$ cat src/rtl/qpimem_pkg.sv
// Shared types and widths for the QPI PSRAM line-transfer path.
package qpimem_pkg;

  localparam int unsigned WORD_W = 32;
  localparam int unsigned ADDR_W = 24;

  typedef enum logic [2:0] {
    ST_IDLE      = 3'd0,
    ST_WAIT_IDLE = 3'd1,
    ST_XFER      = 3'd2,
    ST_DRAIN     = 3'd3,
    ST_RESP      = 3'd4
  } state_e;

endpackage

$ cat src/rtl/qpimem_line_buf.sv
// Line buffer: LINE_WORDS x 32 register file with whole-line load,
// one indexed word write port, indexed word read and flattened read-out.
module qpimem_line_buf
  import qpimem_pkg::*;
#(
  parameter int unsigned LINE_WORDS = 8
) (
  input  logic                                clk,
  input  logic                                load_i,
  input  logic [WORD_W*LINE_WORDS-1:0]        line_i,
  input  logic                                we_i,
  input  logic [$clog2(LINE_WORDS)-1:0]       idx_i,
  input  logic [WORD_W-1:0]                   wdata_i,
  output logic [WORD_W-1:0]                   rdata_o,
  output logic [WORD_W*LINE_WORDS-1:0]        line_o
);

  logic [LINE_WORDS-1:0][WORD_W-1:0] mem_q;

  // Storage: a full-line load wins over a single-word write; no reset needed.
  always_ff @(posedge clk) begin
    if (load_i) begin
      mem_q <= line_i;
    end else if (we_i) begin
      mem_q[idx_i] <= wdata_i;
    end
  end

  assign rdata_o = mem_q[idx_i];
  assign line_o  = mem_q;

endmodule

$ cat src/rtl/qpimem_line_xfer.sv
// Line-burst engine in front of qpimem_iface: turns whole-line cache
// requests into one do_read/do_write burst, one word per next_byte pulse.
// Optional watchdog abort is compiled in with `define QPI_XFER_TIMEOUT_EN.
module qpimem_line_xfer
  import qpimem_pkg::*;
#(
  parameter int unsigned LINE_WORDS     = 8,
  parameter int unsigned TIMEOUT_CYCLES = 1024
) (
  input  logic                         clk,
  input  logic                         rst,
  input  logic                         req_valid,
  output logic                         req_ready,
  input  logic                         req_write,
  input  logic [ADDR_W-1:0]            req_addr,
  input  logic [WORD_W*LINE_WORDS-1:0] req_wline,
  output logic                         rsp_valid,
  input  logic                         rsp_ready,
  output logic [WORD_W*LINE_WORDS-1:0] rsp_rline,
  output logic                         rsp_err,
  output logic                         mem_do_read,
  output logic                         mem_do_write,
  output logic [ADDR_W-1:0]            mem_addr,
  output logic [WORD_W-1:0]            mem_wdata,
  input  logic [WORD_W-1:0]            mem_rdata,
  input  logic                         mem_next_byte,
  input  logic                         mem_is_idle
);

  localparam int unsigned IDX_W = $clog2(LINE_WORDS);
  localparam int unsigned CNT_W = IDX_W + 1;
  localparam int unsigned OFF_W = IDX_W + 2;
  localparam logic [ADDR_W-1:0] ALIGN_MASK = ADDR_W'((1 << OFF_W) - 1);
  localparam logic [CNT_W-1:0]  LAST_CNT   = CNT_W'(LINE_WORDS - 1);

  state_e                         state_q, state_d;
  logic [CNT_W-1:0]               cnt_q;
  logic                           write_q;
  logic [ADDR_W-1:0]              addr_q;
  logic                           timeout_c;
  logic                           accept_c;
  logic                           word_ack_c;
  logic [WORD_W-1:0]              buf_word;
  logic [WORD_W*LINE_WORDS-1:0]   buf_line;

  assign accept_c   = (state_q == ST_IDLE) && req_valid;
  assign word_ack_c = (state_q == ST_XFER) && mem_next_byte;

  qpimem_line_buf #(
    .LINE_WORDS (LINE_WORDS)
  ) u_line_buf (
    .clk     (clk),
    .load_i  (accept_c),
    .line_i  (req_wline),
    .we_i    (word_ack_c && !write_q),
    .idx_i   (cnt_q[IDX_W-1:0]),
    .wdata_i (mem_rdata),
    .rdata_o (buf_word),
    .line_o  (buf_line)
  );

`ifdef QPI_XFER_TIMEOUT_EN
  localparam int unsigned WD_W = $clog2(TIMEOUT_CYCLES + 1);

  logic [WD_W-1:0] wdog_q;
  logic            err_q;
  logic            wdog_busy_c;

  assign wdog_busy_c = (state_q == ST_XFER) || (state_q == ST_DRAIN);
  assign timeout_c   = wdog_busy_c && !word_ack_c &&
                       (wdog_q == WD_W'(TIMEOUT_CYCLES - 1));

  // Watchdog: restarts on XFER entry, on every word and after each expiry.
  always_ff @(posedge clk) begin
    if (rst) begin
      wdog_q <= '0;
    end else if (((state_q != ST_XFER) && (state_d == ST_XFER)) ||
                 word_ack_c || timeout_c) begin
      wdog_q <= '0;
    end else if (wdog_busy_c) begin
      wdog_q <= wdog_q + WD_W'(1);
    end
  end

  // Sticky abort flag, reported with the response and dropped when it is taken.
  always_ff @(posedge clk) begin
    if (rst) begin
      err_q <= 1'b0;
    end else if (timeout_c) begin
      err_q <= 1'b1;
    end else if ((state_q == ST_RESP) && rsp_ready) begin
      err_q <= 1'b0;
    end
  end

  assign rsp_err = (state_q == ST_RESP) && err_q;
`else
  logic unused_timeout;

  assign unused_timeout = |TIMEOUT_CYCLES;
  assign timeout_c      = 1'b0;
  assign rsp_err        = 1'b0;
`endif

  // State register.
  always_ff @(posedge clk) begin
    if (rst) begin
      state_q <= ST_IDLE;
    end else begin
      state_q <= state_d;
    end
  end

  // Next-state logic.
  always_comb begin
    state_d = state_q;
    case (state_q)
      ST_IDLE:      if (req_valid) state_d = ST_WAIT_IDLE;
      ST_WAIT_IDLE: if (mem_is_idle) state_d = ST_XFER;
      ST_XFER: begin
        if (timeout_c || (mem_next_byte && (cnt_q == LAST_CNT))) begin
          state_d = ST_DRAIN;
        end
      end
      ST_DRAIN:     if (mem_is_idle || timeout_c) state_d = ST_RESP;
      ST_RESP:      if (rsp_ready) state_d = ST_IDLE;
      default:      state_d = ST_IDLE;
    endcase
  end

  // Request capture and word counter; address is aligned down to the line.
  always_ff @(posedge clk) begin
    if (rst) begin
      cnt_q   <= '0;
      write_q <= 1'b0;
      addr_q  <= '0;
    end else if (accept_c) begin
      cnt_q   <= '0;
      write_q <= req_write;
      addr_q  <= req_addr & ~ALIGN_MASK;
    end else if (word_ack_c) begin
      cnt_q   <= cnt_q + CNT_W'(1);
    end
  end

  // Outputs: strobe drops once the second-to-last word is acknowledged so the
  // iface sees it low on the pulse of the final word.
  always_comb begin
    req_ready    = 1'b0;
    rsp_valid    = 1'b0;
    rsp_rline    = '0;
    mem_do_read  = 1'b0;
    mem_do_write = 1'b0;
    mem_addr     = '0;
    mem_wdata    = '0;
    case (state_q)
      ST_IDLE: req_ready = 1'b1;
      ST_XFER: begin
        mem_addr  = addr_q;
        mem_wdata = buf_word;
        if ((cnt_q < LAST_CNT) && !timeout_c) begin
          mem_do_write = write_q;
          mem_do_read  = !write_q;
        end
      end
      ST_RESP: begin
        rsp_valid = 1'b1;
        rsp_rline = buf_line;
      end
      default: ;
    endcase
  end

endmodule

$ cat config.mk
export PLATFORM = asap7
export DESIGN_NAME = qpimem_line_xfer
export DESIGN_NICKNAME = d
export VERILOG_FILES = /design/src/rtl/qpimem_pkg.sv /design/src/rtl/qpimem_line_buf.sv /design/src/rtl/qpimem_line_xfer.sv
export SDC_FILE = /design/constraint.sdc
export NUM_CORES = 1
export LEC_CHECK = 0
export ABC_AREA = 1
export BUFFER_PORTS_ARGS = -buffer_cell BUFx2_ASAP7_75t_R
export CELL_PAD_IN_SITES_DETAIL_PLACEMENT = 0
export CELL_PAD_IN_SITES_GLOBAL_PLACEMENT = 1
export CORE_MARGIN = 0.5
export CORE_UTILIZATION = 30
export CORNER = TC
export CTS_CLUSTER_SIZE = 24
export DETAILED_ROUTE_END_ITERATION = 8
export HOLD_SLACK_MARGIN = 15.0
export PLACE_DENSITY = 0.66
export SKIP_LAST_GASP = 1
export SYNTH_ARGS = -nofsm -noshare
export SYNTH_HDL_FRONTEND = slang
export SYNTH_SLANG_ARGS = --single-unit
$ cat constraint.sdc
# times in ps, capacitances in fF
create_clock -name clk -period 870 [get_ports clk]
set_clock_uncertainty 10 [all_clocks]
set_input_delay 174 -clock clk [delete_from_list [all_inputs] [get_ports clk]]
set_output_delay 174 -clock clk [all_outputs]
set_load 2 [all_outputs]
Yosys cells after proc, flatten, opt, wreduce, memory -nomap -nowiden --
Cells that the tools add are included.
Cells by class: add/subtract/negate cells 1, order comparisons 3, equal/unequal tests 10, muxes and demuxes 22, reductions and logical operators 10
Operators with widths (number):
- $mux 256 | 3
- $bwmux 256 | 1
- $bmux 32 s3 | 1
- $demux 32 s3 | 1
- $mux 32 | 3
- $mux 24 | 1
- $mux 3 | 5
- $pmux 3 s5 | 1
- $ne 2x2->1 const B | 4
- $eq 3x2->1 const B | 2
- $mux 1 | 6
- $logic_and 1x1->1 | 5
- $reduce_and 5->1 | 1
- $add 4x1->4 const B | 1
- $eq 4x3->1 const B | 1
- $lt 3x4->1 const B | 1
- $lt 4x3->1 const B | 1
- $eq 3x1->1 const B | 1
- $eq 3x3->1 const B | 1
- $ge 3x1->1 const B | 1
- $logic_not 3->1 | 1
- $ne 2x1->1 const B | 1
- $reduce_bool 2->1 | 1
- $reduce_or 2->1 | 1
- $logic_not 1->1 | 1
Word-level totals: register bits after elaboration 283, bits of input ports 319, output and inout bits 317, word-level logic and storage cells 58

Longest topological paths before layout --
Gate-level depths: netlist of the first run.
depth in word-level cells 7, depth in mapped cells 10, depth with buffers taken out 7

Modules after synthesis --
Synthesis of the first run repeated with hierarchy kept, for this count alone.
Unflattened totals: cell total of the unflattened synthesis 2926, area total of the unflattened synthesis 323.559 um^2
Modules (own cells, without submodules):
- qpimem_line_buf | instances 1, cells an instance 2439, area an instance 274.614 um^2, sequential area each 74.650 um^2
- qpimem_line_xfer | instances 1, cells an instance 487, area an instance 48.945 um^2, sequential area each 7.873 um^2

Worst setup path after synthesis of the first run --
Ideal clock, no wire load.
kind register to output, start reg cnt_q[0], end out mem_wdata[14], arrival time 233.0 ps, data required time 686.0 ps, path slack 453.0 ps, cell stages (with the launch flop) 9, path buffers 3, path through DFFHQNx1 > BUFx2 > INVx1 > NOR2x1 > BUFx2 > BUFx2 > AO22x1 > OAI21x1 > AOI21x1
Between the ends: word-level cells in the longest chain between the ends 3
Ends and longest elaborated chain:
- from (decl) | line qpimem_line_xfer.sv:37 | logic [CNT_W-1:0] cnt_q;
- from (signal assigned) | line qpimem_line_xfer.sv:142 | cnt_q <= cnt_q + CNT_W'(1);
- $bmux 32 s3 | line qpimem_line_buf.sv:29 | assign rdata_o = mem_q[idx_i];
- $mux 32 (implied by the code) | line qpimem_line_buf.sv:29
- $mux 32 | line qpimem_line_xfer.sv:156 | case (state_q)
- to (decl) | line qpimem_line_xfer.sv:24 | output logic [WORD_W-1:0] mem_wdata,
No other way between the ends. The select of a mux whose other input is x is not followed.

Worst setup path in the final report of the first run --
start reg state_q[0], end out rsp_rline[132]
Between the ends: word-level cells in the longest chain between the ends 2
Ends and longest elaborated chain:
- from (decl) | line qpimem_line_xfer.sv:36 | state_e state_q, state_d;
- from (signal assigned) | line qpimem_line_xfer.sv:110 | state_q <= state_d;
- $eq 3x3->1 | line qpimem_line_xfer.sv:156
- $mux 256 | line qpimem_line_xfer.sv:156
- to (decl) | line qpimem_line_xfer.sv:19 | output logic [WORD_W*LINE_WORDS-1:0] rsp_rline,
No other way between the ends.

==> results of run 1 <==
area by class of cell:
cell class	count	area (um^2)	share of cell area [%]
timing repair buffer	675	51.23	15.12
tie	6	0.2624	0.07746
clock inverter	1	0.07290	0.02152
tap	288	8.398	2.479
clock buffer	29	7.363	2.173
inverter	296	13.11	3.869
multi-input combinational	1636	175.8	51.90
sequential	283	82.54	24.36
stage by stage:
step / area (um^2) / utilization [%] / cells / total power [uW] / setup WS (ps)
floorplan: 291.5 / - / 2468 / 1978 / 453.0
global placement: 330.5 / 34.22 / 3182 / 2145 / 246.0
detailed placement: 330.5 / 34.22 / 3182 / 2167 / 237.5
CTS: 337.9 / 34.99 / 3212 / 2482 / 165.0
global route: 338.8 / 35.08 / 3214 / 2578 / 131.7
finish: 338.8 / 35.08 / 3214 / 2486 / 137.5
worst max-delay path: stages, from the launching register on:
cell      delay (ps)
DFFHQNx1          82
NAND2x1           30
NOR2x1            76
BUFx10            67
AND2x2            69
BUFx2             25
kinds of logic (layout without fill, tap and decap cells):
family | count (synthesis) | after routing
AO/OA/AOI/OAI | 1309 | 1309
buffers and inverters | 543 | 1001
AND/OR/NAND/NOR | 327 | 327
flip-flops | 283 | 283
other | 1 | 6
per-layer routing:
layer	wire [um]	GRT usage (%)	part of all wire [%]	vias up
M7	0	0	0	-
M6	1	0	0.0088	0
M5	540	3.438	4.8	4
M4	1144	3.648	10	436
M3	5614	26.85	49	1912
M2	4048	27.99	36	14241
M1	-	-	-	9212
sequential cells by signal, summed over array words and instances, names as in the netlist:
signal	cells
state_q	3
u_line_buf.line_o	256
cnt_q	4
write_q	1
addr_q	19
worst max-delay path by stage:
| stage | from | cells past startpoint | endpoint |
|---|---|---|---|
| finish | state_q[0] | 5 | rsp_rline[132] |
| global route | state_q[0] | 5 | rsp_rline[12] |
| CTS | cnt_q[1] | 7 | mem_wdata[2] |
| detailed placement | cnt_q[1] | 7 | u_line_buf.line_o[230] |
| global placement | cnt_q[1] | 7 | u_line_buf.line_o[227] |
| floorplan | cnt_q[0] | 8 | mem_wdata[14] |
placed cells by master, fill, tap and decap left out, drive strengths merged:
cell type,netlist,routed
AOI21,45,45
AND3,9,9
BUF,247,704
AND4,2,2
OA21,42,42
AND2,280,280
TIELO,1,6
NAND2,10,10
NAND3,4,4
DFFHQN,283,283
AO21,258,258
OAI21,835,835
NOR2,19,19
OR3,2,2
INV,296,297
AO22,128,128
NOR3,1,1
AO31,1,1
power by group through the flow:
stage	sequential (uW)	combinational [uW]	clock, uW
floorplan	806	1170	0
global placement	811	1330	0
detailed placement	812	1350	0
CTS	797	1360	328
global route	804	1430	339
finish	796	1360	326
==> impl_metrics.py, run 1 <==
metrics = {
    "status": {
        "status": "complete, but fails checks",
        "violations": "max-slew violations",
    },
    "synth": {
        "ys_types": 26,
        "synthTopCellsByArea": "OAI21x1 33%, DFFHQNx1 28%, AND2x2 8.4%",
        "synth_commonest_cells": "835 x OAI21x1, 293 x INVx1, 283 x DFFHQNx1, 280 x AND2x2, 258 x AO21x1",
        "yosys_warnings": 1,
        "synth_comb_area_leader": "compound AO/OA/AOI/OAI gates",
        "synth-simple-area-share_pct": 10.06,
        "avgSynthCellArea_um2": 0.1183,
        "yosysTopAreaCell": "OAI21x1",
        "ys_seq_elements": 283,
        "synth_compound_area_share_pct": 50.31,
        "synth.most_common_cell": "OAI21x1",
        "synth_top_area_share_pct": 33.44,
        "syn_inst": 2463,
        "synth_adder_area_share_pct": 0,
        "syn_area_um2": 291.3,
        "async_reset_ff_share_pct": 0,
        "synth_xor_area_share_pct": 0,
        "synth_ff_type": "DFFHQNx1",
        "seq_area_frac_synth_pct": 28.33,
    },
    "drt": {
        "wire_per_inst_um": 3.531,
        "antenna_left": 0,
        "drc": 0,
        "drtPass1Iterations": 4,
        "drt_iter0_drc": 327,
        "wirelength_um": 11350,
        "vias_per_cell": 8.029,
        "num_vias": 25805,
    },
    "power": {
        "clkPwrFrac_pct": 13.1,
        "switching_share_pct": 44.88,
        "ir_worst_vdd_mv": 1.968,
        "seqPwrFrac_pct": 32.0,
        "p_comb_share_pct": 54.9,
        "p_leak_uw": 0.2977,
        "cellInternalPower_uw": 1370,
        "p_sw_uw": 1116,
        "powerDensity_nw_per_um2": 7338,
    },
    "layout": {
        "nFillCells": 4963,
        "fin_nets": 3236,
        "drive_gt1_share_pct": 35.51,
        "diodes": 0,
        "area_delta_synth_final_pct": 16.32,
    },
    "worst_setup_path": {
        "rr_worst_depth": 7,
        "rr_endpoint": "u_line_buf.line_o[230]",
        "cp_data_required_time_ps": 686,
        "startpoint_type": "flip-flop",
        "path_class": "reg2out",
        "rr_startpoint": "cnt_q[1]",
        "cp_max_fo": 122,
        "rrSetupSlack_ps": 211,
        "endpoint_kind": "output port",
        "cp.arrival_ps": 549,
    },
    "worst_hold_path": {
        "min_to": "u_line_buf.line_o[83]",
        "hold_depth": 3,
        "hold_start": "u_line_buf.line_o[83]",
        "min_path_type": "reg2reg",
    },
    "timing": {
        "setup_violations": 0,
        "hold_viol": 0,
        "tightest_slew_ps": 337.8,
        "post-route-period-util_pct": 84.20,
        "slew_viol_final": 31,
        "grt_setup_unrepaired": "false",
        "tns_ps": 0,
        "fmax_mhz": 1365,
        "slew_headroom_pct": -5.550,
        "holdWs_ps": 52.48,
        "period_needed_ps": 732.5,
    },
    "grt": {
        "grt_pass1_vias": 23381,
        "grt.overflow.total": 0,
        "grt_max_degree": 123,
        "grt_pass1_wl_um": 15790,
        "grt_util_all_layers_pct": 12.78,
    },
    "clock_network": {
        "cts.sinks": 283,
        "postCtsSetupBuffers": 0,
        "numCtsBuffers": 19,
        "hold_buffers": 0,
        "cts_max_path_buffers": 3,
        "clk_latency_ps": 90,
        "root_buffer": "BUFx8",
        "clk_pin_slew_ps": 16,
        "htree_levels": 1,
        "cts_tree": "done",
        "post_cts_resized": 0,
    },
    "place": {
        "gp_congestion": 0.5831,
        "dp_hpwl_um": 8370,
        "io_buffers": 624,
    },
    "floorplanning": {
        "coreArea_um2": 965.8,
        "die_area_um2": 1034,
        "start_util_pct": 30.16,
        "fp.dieW_um": 32.16,
        "die_y_um": 32.16,
        "rows": 115,
        "ios": 636,
    },
    "job": {
        "max_cap_viol_count": 0,
    },
}
No activity file was read; power rests on OpenSTA's default activity.
==> run 2, diff against run 1 <==
--- a/config.mk
+++ b/config.mk
@@ -5,7 +5,7 @@
 export SDC_FILE = /design/constraint.sdc
 export NUM_CORES = 1
 export LEC_CHECK = 0
-export ABC_AREA = 1
+export ABC_AREA = 0
 export BUFFER_PORTS_ARGS = -buffer_cell BUFx2_ASAP7_75t_R
 export CELL_PAD_IN_SITES_DETAIL_PLACEMENT = 0
 export CELL_PAD_IN_SITES_GLOBAL_PLACEMENT = 1
==> constraint.sdc (replaced) <==
# times in ps, capacitances in fF
create_clock -name clk -period 690 [get_ports clk]
set_clock_uncertainty 10 [all_clocks]
set_input_delay 138 -clock clk [delete_from_list [all_inputs] [get_ports clk]]
set_output_delay 138 -clock clk [all_outputs]
set_load 2 [all_outputs]
==> run 2 against run 1 <==
Compared with the run above:
- the flow now finishes without violations
- via count grew 2.3%
- core utilization grew 0.065 points
- register-to-register slack lost 43 ps
- non-clock buffer count shrank 7
- sequential share of layout area shrank 0.53 points
- final cell count shrank 1.4%
- cell area grew 2.3%
- die area grew 2.5%
- count of clock-buffer cells in the layout grew 4
- sequential power grew 7.9%
- power shrank 18%
- first-iteration DRC count grew 100%
==> impl_metrics.py, run 2 <==
metrics = {
    "layout": {
        "stdcell_count": 3169,
        "area_delta_synth_final_pct": 15.99,
        "fin_nets": 3183,
        "final_cell_mix": "627 x BUFx2, 280 x DFFHQNx1, 253 x AND3x1",
        "drive_gt1_share_pct": 51.01,
        "layout_commonest_cell": "BUFx2",
        "utilization_pct": 35.15,
        "diodes": 0,
        "largest_register_ffs": 256,
    },
    "timing": {
        "period_needed_ps": 641.2,
        "setup_violations": 0,
        "post-route-period-util_pct": 92.93,
        "slew_headroom_pct": 14.49,
        "fmax_mhz": 1560,
        "hold_viol": 0,
        "tns_ps": 0,
        "grt_setup_unrepaired": "false",
        "fin_ws_ps": 48.80,
        "tightest_slew_ps": 273.6,
        "slew_viol_final": 0,
    },
    "worst_setup_path": {
        "endpoint_kind": "output port",
        "rr_startpoint": "cnt_q[2]",
        "startpoint_type": "flip-flop",
        "cp_max_fo": 49,
        "path_class": "reg2out",
        "cpMaxStageDelayCell": "DFFHQNx3",
        "rr_endpoint": "u_line_buf.line_o[19]",
        "path_cells": "BUFx3, OA211x2, OR3x1, OA211x2, BUFx2",
        "rr_worst_depth": 6,
        "cp_data_required_time_ps": 542,
        "cp.arrival_ps": 493,
        "worst_path_most_repeated_cell": "OA211x2",
        "rrSetupSlack_ps": 168,
        "max_stage_delay_ps": 111,
    },
    "clock_network": {
        "postCtsSetupBuffers": 0,
        "clk_latency_ps": 94,
        "post_cts_resized": 0,
        "cts_tree": "done",
        "cts_max_path_buffers": 3,
        "htree_levels": 1,
        "hold_buffers": 0,
        "numCtsBuffers": 20,
        "root_buffer": "BUFx8",
        "clk_pin_slew_ps": 15,
        "cts.sinks": 283,
    },
    "drt": {
        "wire_per_inst_um": 4.098,
        "wirelength_um": 12990,
        "m3_length_um": 5744,
        "wl_m4_um": 1478,
        "drtPass1Iterations": 5,
        "drt_iter0_drc": 657,
        "drt-m2-wl_um": 5187,
        "vias_per_cell": 8.333,
        "antenna_left": 0,
        "num_vias": 26408,
        "drc": 0,
    },
    "worst_hold_path": {
        "hold_start": "u_line_buf.line_o[248]",
        "min_to": "u_line_buf.line_o[248]",
        "hold_depth": 1,
        "min_path_type": "reg2reg",
    },
    "synth": {
        "seq_area_frac_synth_pct": 27.62,
        "synth.most_common_cell": "DFFHQNx1",
        "synth_ff_type": "DFFHQNx1",
        "synth_xor_area_share_pct": 0.1074,
        "yosys_warnings": 1,
        "synth_commonest_cells": "283 x DFFHQNx1, 253 x AND3x1, 225 x OR2x2, 220 x NOR2x1, 214 x BUFx2",
        "avgSynthCellArea_um2": 0.1229,
        "ys_types": 31,
        "yosysTopAreaCell": "DFFHQNx1",
        "synth_comb_area_leader": "simple AND/OR/NAND/NOR gates",
        "syn_area_um2": 298.8,
        "async_reset_ff_share_pct": 0,
        "synth_compound_area_share_pct": 30.22,
        "ys_seq_elements": 283,
        "synth-simple-area-share_pct": 32.29,
        "synth_top_area_share_pct": 27.62,
        "synth_adder_area_share_pct": 0,
        "synthTopCellsByArea": "DFFHQNx1 28%, OA31x2 14%, AND3x1 7.4%",
        "syn_inst": 2430,
    },
    "job": {
        "max_cap_viol_count": 0,
    },
    "floorplanning": {
        "rows": 116,
        "fp.dieW_um": 32.56,
        "coreArea_um2": 986.0,
        "die_y_um": 32.56,
        "start_util_pct": 30.30,
        "ios": 636,
        "die_area_um2": 1060,
    },
    "grt": {
        "grt_pass1_wl_um": 17010,
        "grt_pass1_vias": 22247,
        "grt.overflow.total": 0,
        "grt_util_all_layers_pct": 14.02,
        "grt_max_degree": 147,
    },
    "power": {
        "powerDensity_nw_per_um2": 5905,
        "p_leak_uw": 0.3117,
        "finalPower_uw": 2046,
        "ir_worst_vdd_mv": 2.121,
    },
    "place": {
        "dp_hpwl_um": 9621,
        "gp_congestion": 0.5862,
        "place_ws_ps": 159.3,
        "io_buffers": 624,
        "dp_cells": 3131,
    },
    "status": {
        "status": "complete, no violations",
    },
}
-- run 2: cell count changes after synthesis, sizes merged, moves of 147 or more --
cell,change
OAI21,-831
AO21,-255
OA31,+191
OR2,+225
AND3,+245
NOR2,+201
NAND2,+147
OA211,+183
AND2,-172
-- run 2: area by class of cell --
cell class | instances | area, um^2
Inverter | 197 | 8.675
Timing Repair Buffer | 668 | 50.91
Sequential cell | 283 | 82.58
Clock buffer | 33 | 8.238
Clock inverter | 3 | 0.3208
Tap cell | 291 | 8.486
Multi-Input combinational cell | 1688 | 187.1
Fill cell | 5114 | 639.5
Tie cell | 6 | 0.2624
-- run 2: layer usage --
metal | global-route usage (%) | part of all wire, % | vias up
M7 | 0 | 0 | -
M6 | 0 | 0.046 | 0
M5 | 3.521 | 4.4 | 4
M4 | 5.633 | 11 | 426
M3 | 26.19 | 44 | 1925
M2 | 33.39 | 40 | 14855
M1 | - | - | 9198
-- run 2: worst max-delay path by stage --
stage	startpoint	endpoint	slack, ps	cells after the start
floorplan	cnt_q[1]	mem_wdata[22]	286	7
global placement	cnt_q[0]	mem_wdata[21]	158	6
detailed placement	cnt_q[0]	mem_wdata[26]	159	6
CTS	cnt_q[0]	mem_wdata[26]	58	6
global route	cnt_q[0]	mem_wdata[26]	40	6
finish	cnt_q[1]	mem_wdata[24]	49	5
-- run 2: where the power goes --
group | total [uW] | switching, uW | internal, uW | leakage, uW
clock network | 456 | 207 | 250 | 0.0130
registers | 859 | 141 | 719 | 0.0647
logic | 731 | 373 | 358 | 0.234
-- run 2: worst max-delay path, delay by kind of cell, from the launching register on --
family / cells / cell delay (ps)
buffers and inverters: 2 / 94
AO/OA/AOI/OAI: 2 / 114
AND/OR/NAND/NOR: 1 / 40
flip-flops: 1 / 111
-- run 2: cell families (layout without fill, tap and decap cells) --
logic type             count (synthesis)  in the layout
AND/OR/NAND/NOR                     1081           1081
AO/OA/AOI/OAI                        605            605
buffers and inverters                458            901
flip-flops                           283            283
XOR/XNOR                               2              2
other                                  1              6
-- run 2: per-stage QoR --
stage | hold WS (ps) | cell area (um^2)
final | 42.51 | 346.5
after global routing | 44.17 | 346.5
after CTS | 43.09 | 345.7
after detailed placement | 43.04 | 337.1
after global placement | 42.53 | 337.1
after floorplan | 41.41 | 299.0
==> run 3, diff against run 2 <==
--- a/config.mk
+++ b/config.mk
@@ -15,8 +15,10 @@
 export CTS_CLUSTER_SIZE = 24
 export DETAILED_ROUTE_END_ITERATION = 8
 export HOLD_SLACK_MARGIN = 15.0
-export PLACE_DENSITY = 0.66
+export PLACE_DENSITY = 0.67
 export SKIP_LAST_GASP = 1
 export SYNTH_ARGS = -nofsm -noshare
 export SYNTH_HDL_FRONTEND = slang
+export SYNTH_HIERARCHICAL = 1
+export SYNTH_MINIMUM_KEEP_SIZE = 0
 export SYNTH_SLANG_ARGS = --single-unit
==> run 3 against run 2 <==
Compared with the run above:
- sequential share of layout area rose by 1.5 points
- power up 5.2%
- first-iteration DRC count down 24%
- register-to-register slack lost 6 ps
- critical path depth stayed put
- core utilization down 0.31 points
- critical path type unchanged
- largest power group unchanged
==> impl_metrics.py, run 3 <==
metrics = {
    "status": {
        "status": "complete, no violations",
    },
    "synth": {
        "avgSynthCellArea_um2": 0.1115,
        "synth_ff_type": "DFFHQNx1",
        "async_reset_ff_share_pct": 0,
        "synth_top_area_share_pct": 29.18,
        "synth_commonest_cells": "426 x INVx1, 330 x AND2x2, 283 x DFFHQNx1, 238 x OA211x2, 164 x BUFx2",
        "syn_area_um2": 282.8,
        "ys_types": 38,
        "yosys_warnings": 33,
        "synthTopCellsByArea": "DFFHQNx1 29%, AND2x2 10%, OA211x2 9.8%",
        "synth.most_common_cell": "INVx1",
        "syn_inst": 2537,
        "ys_seq_elements": 283,
        "seq_area_frac_synth_pct": 29.18,
        "yosysTopAreaCell": "DFFHQNx1",
    },
    "clock_network": {
        "htree_levels": 1,
        "cts.sinks": 283,
        "hold_buffers": 0,
        "cts_max_path_buffers": 3,
        "postCtsSetupBuffers": 0,
        "numCtsBuffers": 19,
        "post_cts_resized": 0,
        "clk_latency_ps": 95,
        "root_buffer": "BUFx8",
        "cts_tree": "done",
        "clk_pin_slew_ps": 23,
    },
    "floorplanning": {
        "coreArea_um2": 934.2,
        "die_area_um2": 1005,
        "start_util_pct": 30.27,
        "ios": 636,
        "rows": 113,
        "fp.dieW_um": 31.70,
        "die_y_um": 31.70,
    },
    "power": {
        "ir_worst_vdd_mv": 1.890,
        "finalPower_uw": 2153,
        "powerDensity_nw_per_um2": 6618,
        "p_leak_uw": 0.3157,
    },
    "layout": {
        "area_delta_synth_final_pct": 15.06,
        "largest_register_ffs": 256,
        "diodes": 0,
        "final_cell_mix": "627 x BUFx2, 422 x INVx1, 330 x AND2x2",
        "layout_commonest_cell": "BUFx2",
        "regArea_um2": 82.52,
        "stdcell_count": 3259,
        "drive_gt1_share_pct": 50.10,
        "fin_nets": 3285,
        "multi_input_area_um2": 158.1,
        "nFillCells": 5012,
    },
    "grt": {
        "grt_max_degree": 133,
        "grt_util_all_layers_pct": 13.01,
        "grt.overflow.total": 0,
        "grt_pass1_wl_um": 15450,
        "grt_pass1_vias": 22486,
    },
    "drt": {
        "vias_per_cell": 7.750,
        "num_vias": 25258,
        "drc": 0,
        "wire_per_inst_um": 3.501,
        "drtPass1Iterations": 4,
        "antenna_left": 0,
        "drt-m2-wl_um": 4132,
        "wirelength_um": 11410,
        "m3_length_um": 5580,
        "drt_iter0_drc": 500,
        "wl_m4_um": 1253,
    },
    "worst_setup_path": {
        "path_cells": "NAND2x1, NOR2x2, BUFx10, AND2x2, BUFx2",
        "startpoint_type": "flip-flop",
        "cp.arrival_ps": 519,
        "endpoint_kind": "output port",
        "cp_data_required_time_ps": 542,
        "rr_startpoint": "state_q[1]",
        "critPathTopFamily": "simple AND/OR/NAND/NOR gates",
        "max_stage_delay_ps": 86,
        "rrSetupSlack_ps": 162,
        "cp.buffers_inverters": 2,
        "rr_worst_depth": 9,
        "path_class": "reg2out",
        "crit_cells": 5,
        "cpMaxStageDelayCell": "DFFHQNx1",
        "rr_endpoint": "u_line_buf/line_o[168]",
        "cp_max_fo": 99,
    },
    "timing": {
        "slew_headroom_pct": 6.362,
        "tns_ps": 0,
        "slew_viol_final": 0,
        "hold_viol": 0,
        "period_needed_ps": 667.4,
        "fmax_mhz": 1498,
        "post-route-period-util_pct": 96.73,
        "setup_violations": 0,
        "grt_setup_unrepaired": "false",
        "tightest_slew_ps": 299.6,
    },
    "job": {
        "max_cap_viol_count": 0,
    },
    "worst_hold_path": {
        "hold_depth": 3,
        "hold_start": "req_wline[69]",
        "min_to": "u_line_buf/line_o[69]",
        "min_path_type": "in2reg",
    },
    "place": {
        "dp_cells": 3228,
        "gp_congestion": 0.5987,
        "io_buffers": 624,
        "dp_hpwl_um": 8287,
    },
}
run 3: changes by cell type after synthesis, sizes merged, moves of 33 or more:
cell and change:
AND5 -33, OR5 +62, NOR2 -165, OA21 +94, AND2 +223, OR4 +118, OA31 -191, AND4 +66
INV +234, OA211 +55, AO21 +123, AND3 -245, OR2 -162
run 3: worst max-delay path by stage:
stage,start,end,slack (ps)
3_5_place_dp,cnt_q[2],mem_wdata[19],134
6_report,state_q[0],rsp_rline[56],23
5_1_grt,state_q[0],rsp_rline[25],17
2_1_floorplan,cnt_q[0],mem_wdata[0],264
4_1_cts,cnt_q[2],mem_wdata[19],31
3_3_place_gp,cnt_q[2],mem_wdata[19],134
run 3: layer usage:
metal / track usage [%] / share of wire [%] / vias up
M1: - / - / 9392
M2: 27.32 / 36 / 13779
M3: 27.41 / 49 / 1719
M4: 5.610 / 11 / 364
M5: 2.751 / 3.9 / 4
M6: 0 / 0 / 0
M7: 0 / 0 / -
run 3: per-stage QoR:
| step | hold WS (ps) | util (%) | cell area, um^2 | worst slack (ps) |
|---|---|---|---|---|
| global placement | 62.73 | 34.05 | 318.1 | 134.0 |
| floorplan | 53.51 | - | 283.0 | 264.3 |
| CTS | 44.51 | 34.83 | 325.3 | 30.67 |
| detailed placement | 62.85 | 34.05 | 318.1 | 134.0 |
| global route | 46.60 | 34.83 | 325.4 | 17.06 |
| finish | 49.77 | 34.83 | 325.4 | 22.57 |
run 3: tightest hold or removal path, delay by kind of cell:
family                 cells  cell delay [ps]
AOI/OAI and AO/OA          1                9
buffers and inverters      2               24
run 3: final cells by class:
class,count,area share [%]
multi-input cells,1564,48.58
flip-flops and latches,283,25.36
repair buffers,661,15.32
inverters,431,5.910
well taps,283,2.536
clock buffers,26,2.075
clock inverters,5,0.1434
tie cells,6,0.08065
run 3: cells by family (layout without fill, tap and decap cells):
kind of cell	count (synthesis)	count (layout)	share of synthesized area, %
and+or+nand+nor	886	886	29.28
xor gates and xnor gates	3	3	0.1701
AOI/OAI and AO/OA	675	675	26.42
other	1	6	0.01547
DFF	283	283	29.18
buffers and inverters	689	1123	14.93
run 3: report_power, final:
group | switching, uW | total [uW] | internal [uW]
clock network | 196 | 404 | 208
registers | 131 | 924 | 792
logic | 405 | 826 | 421
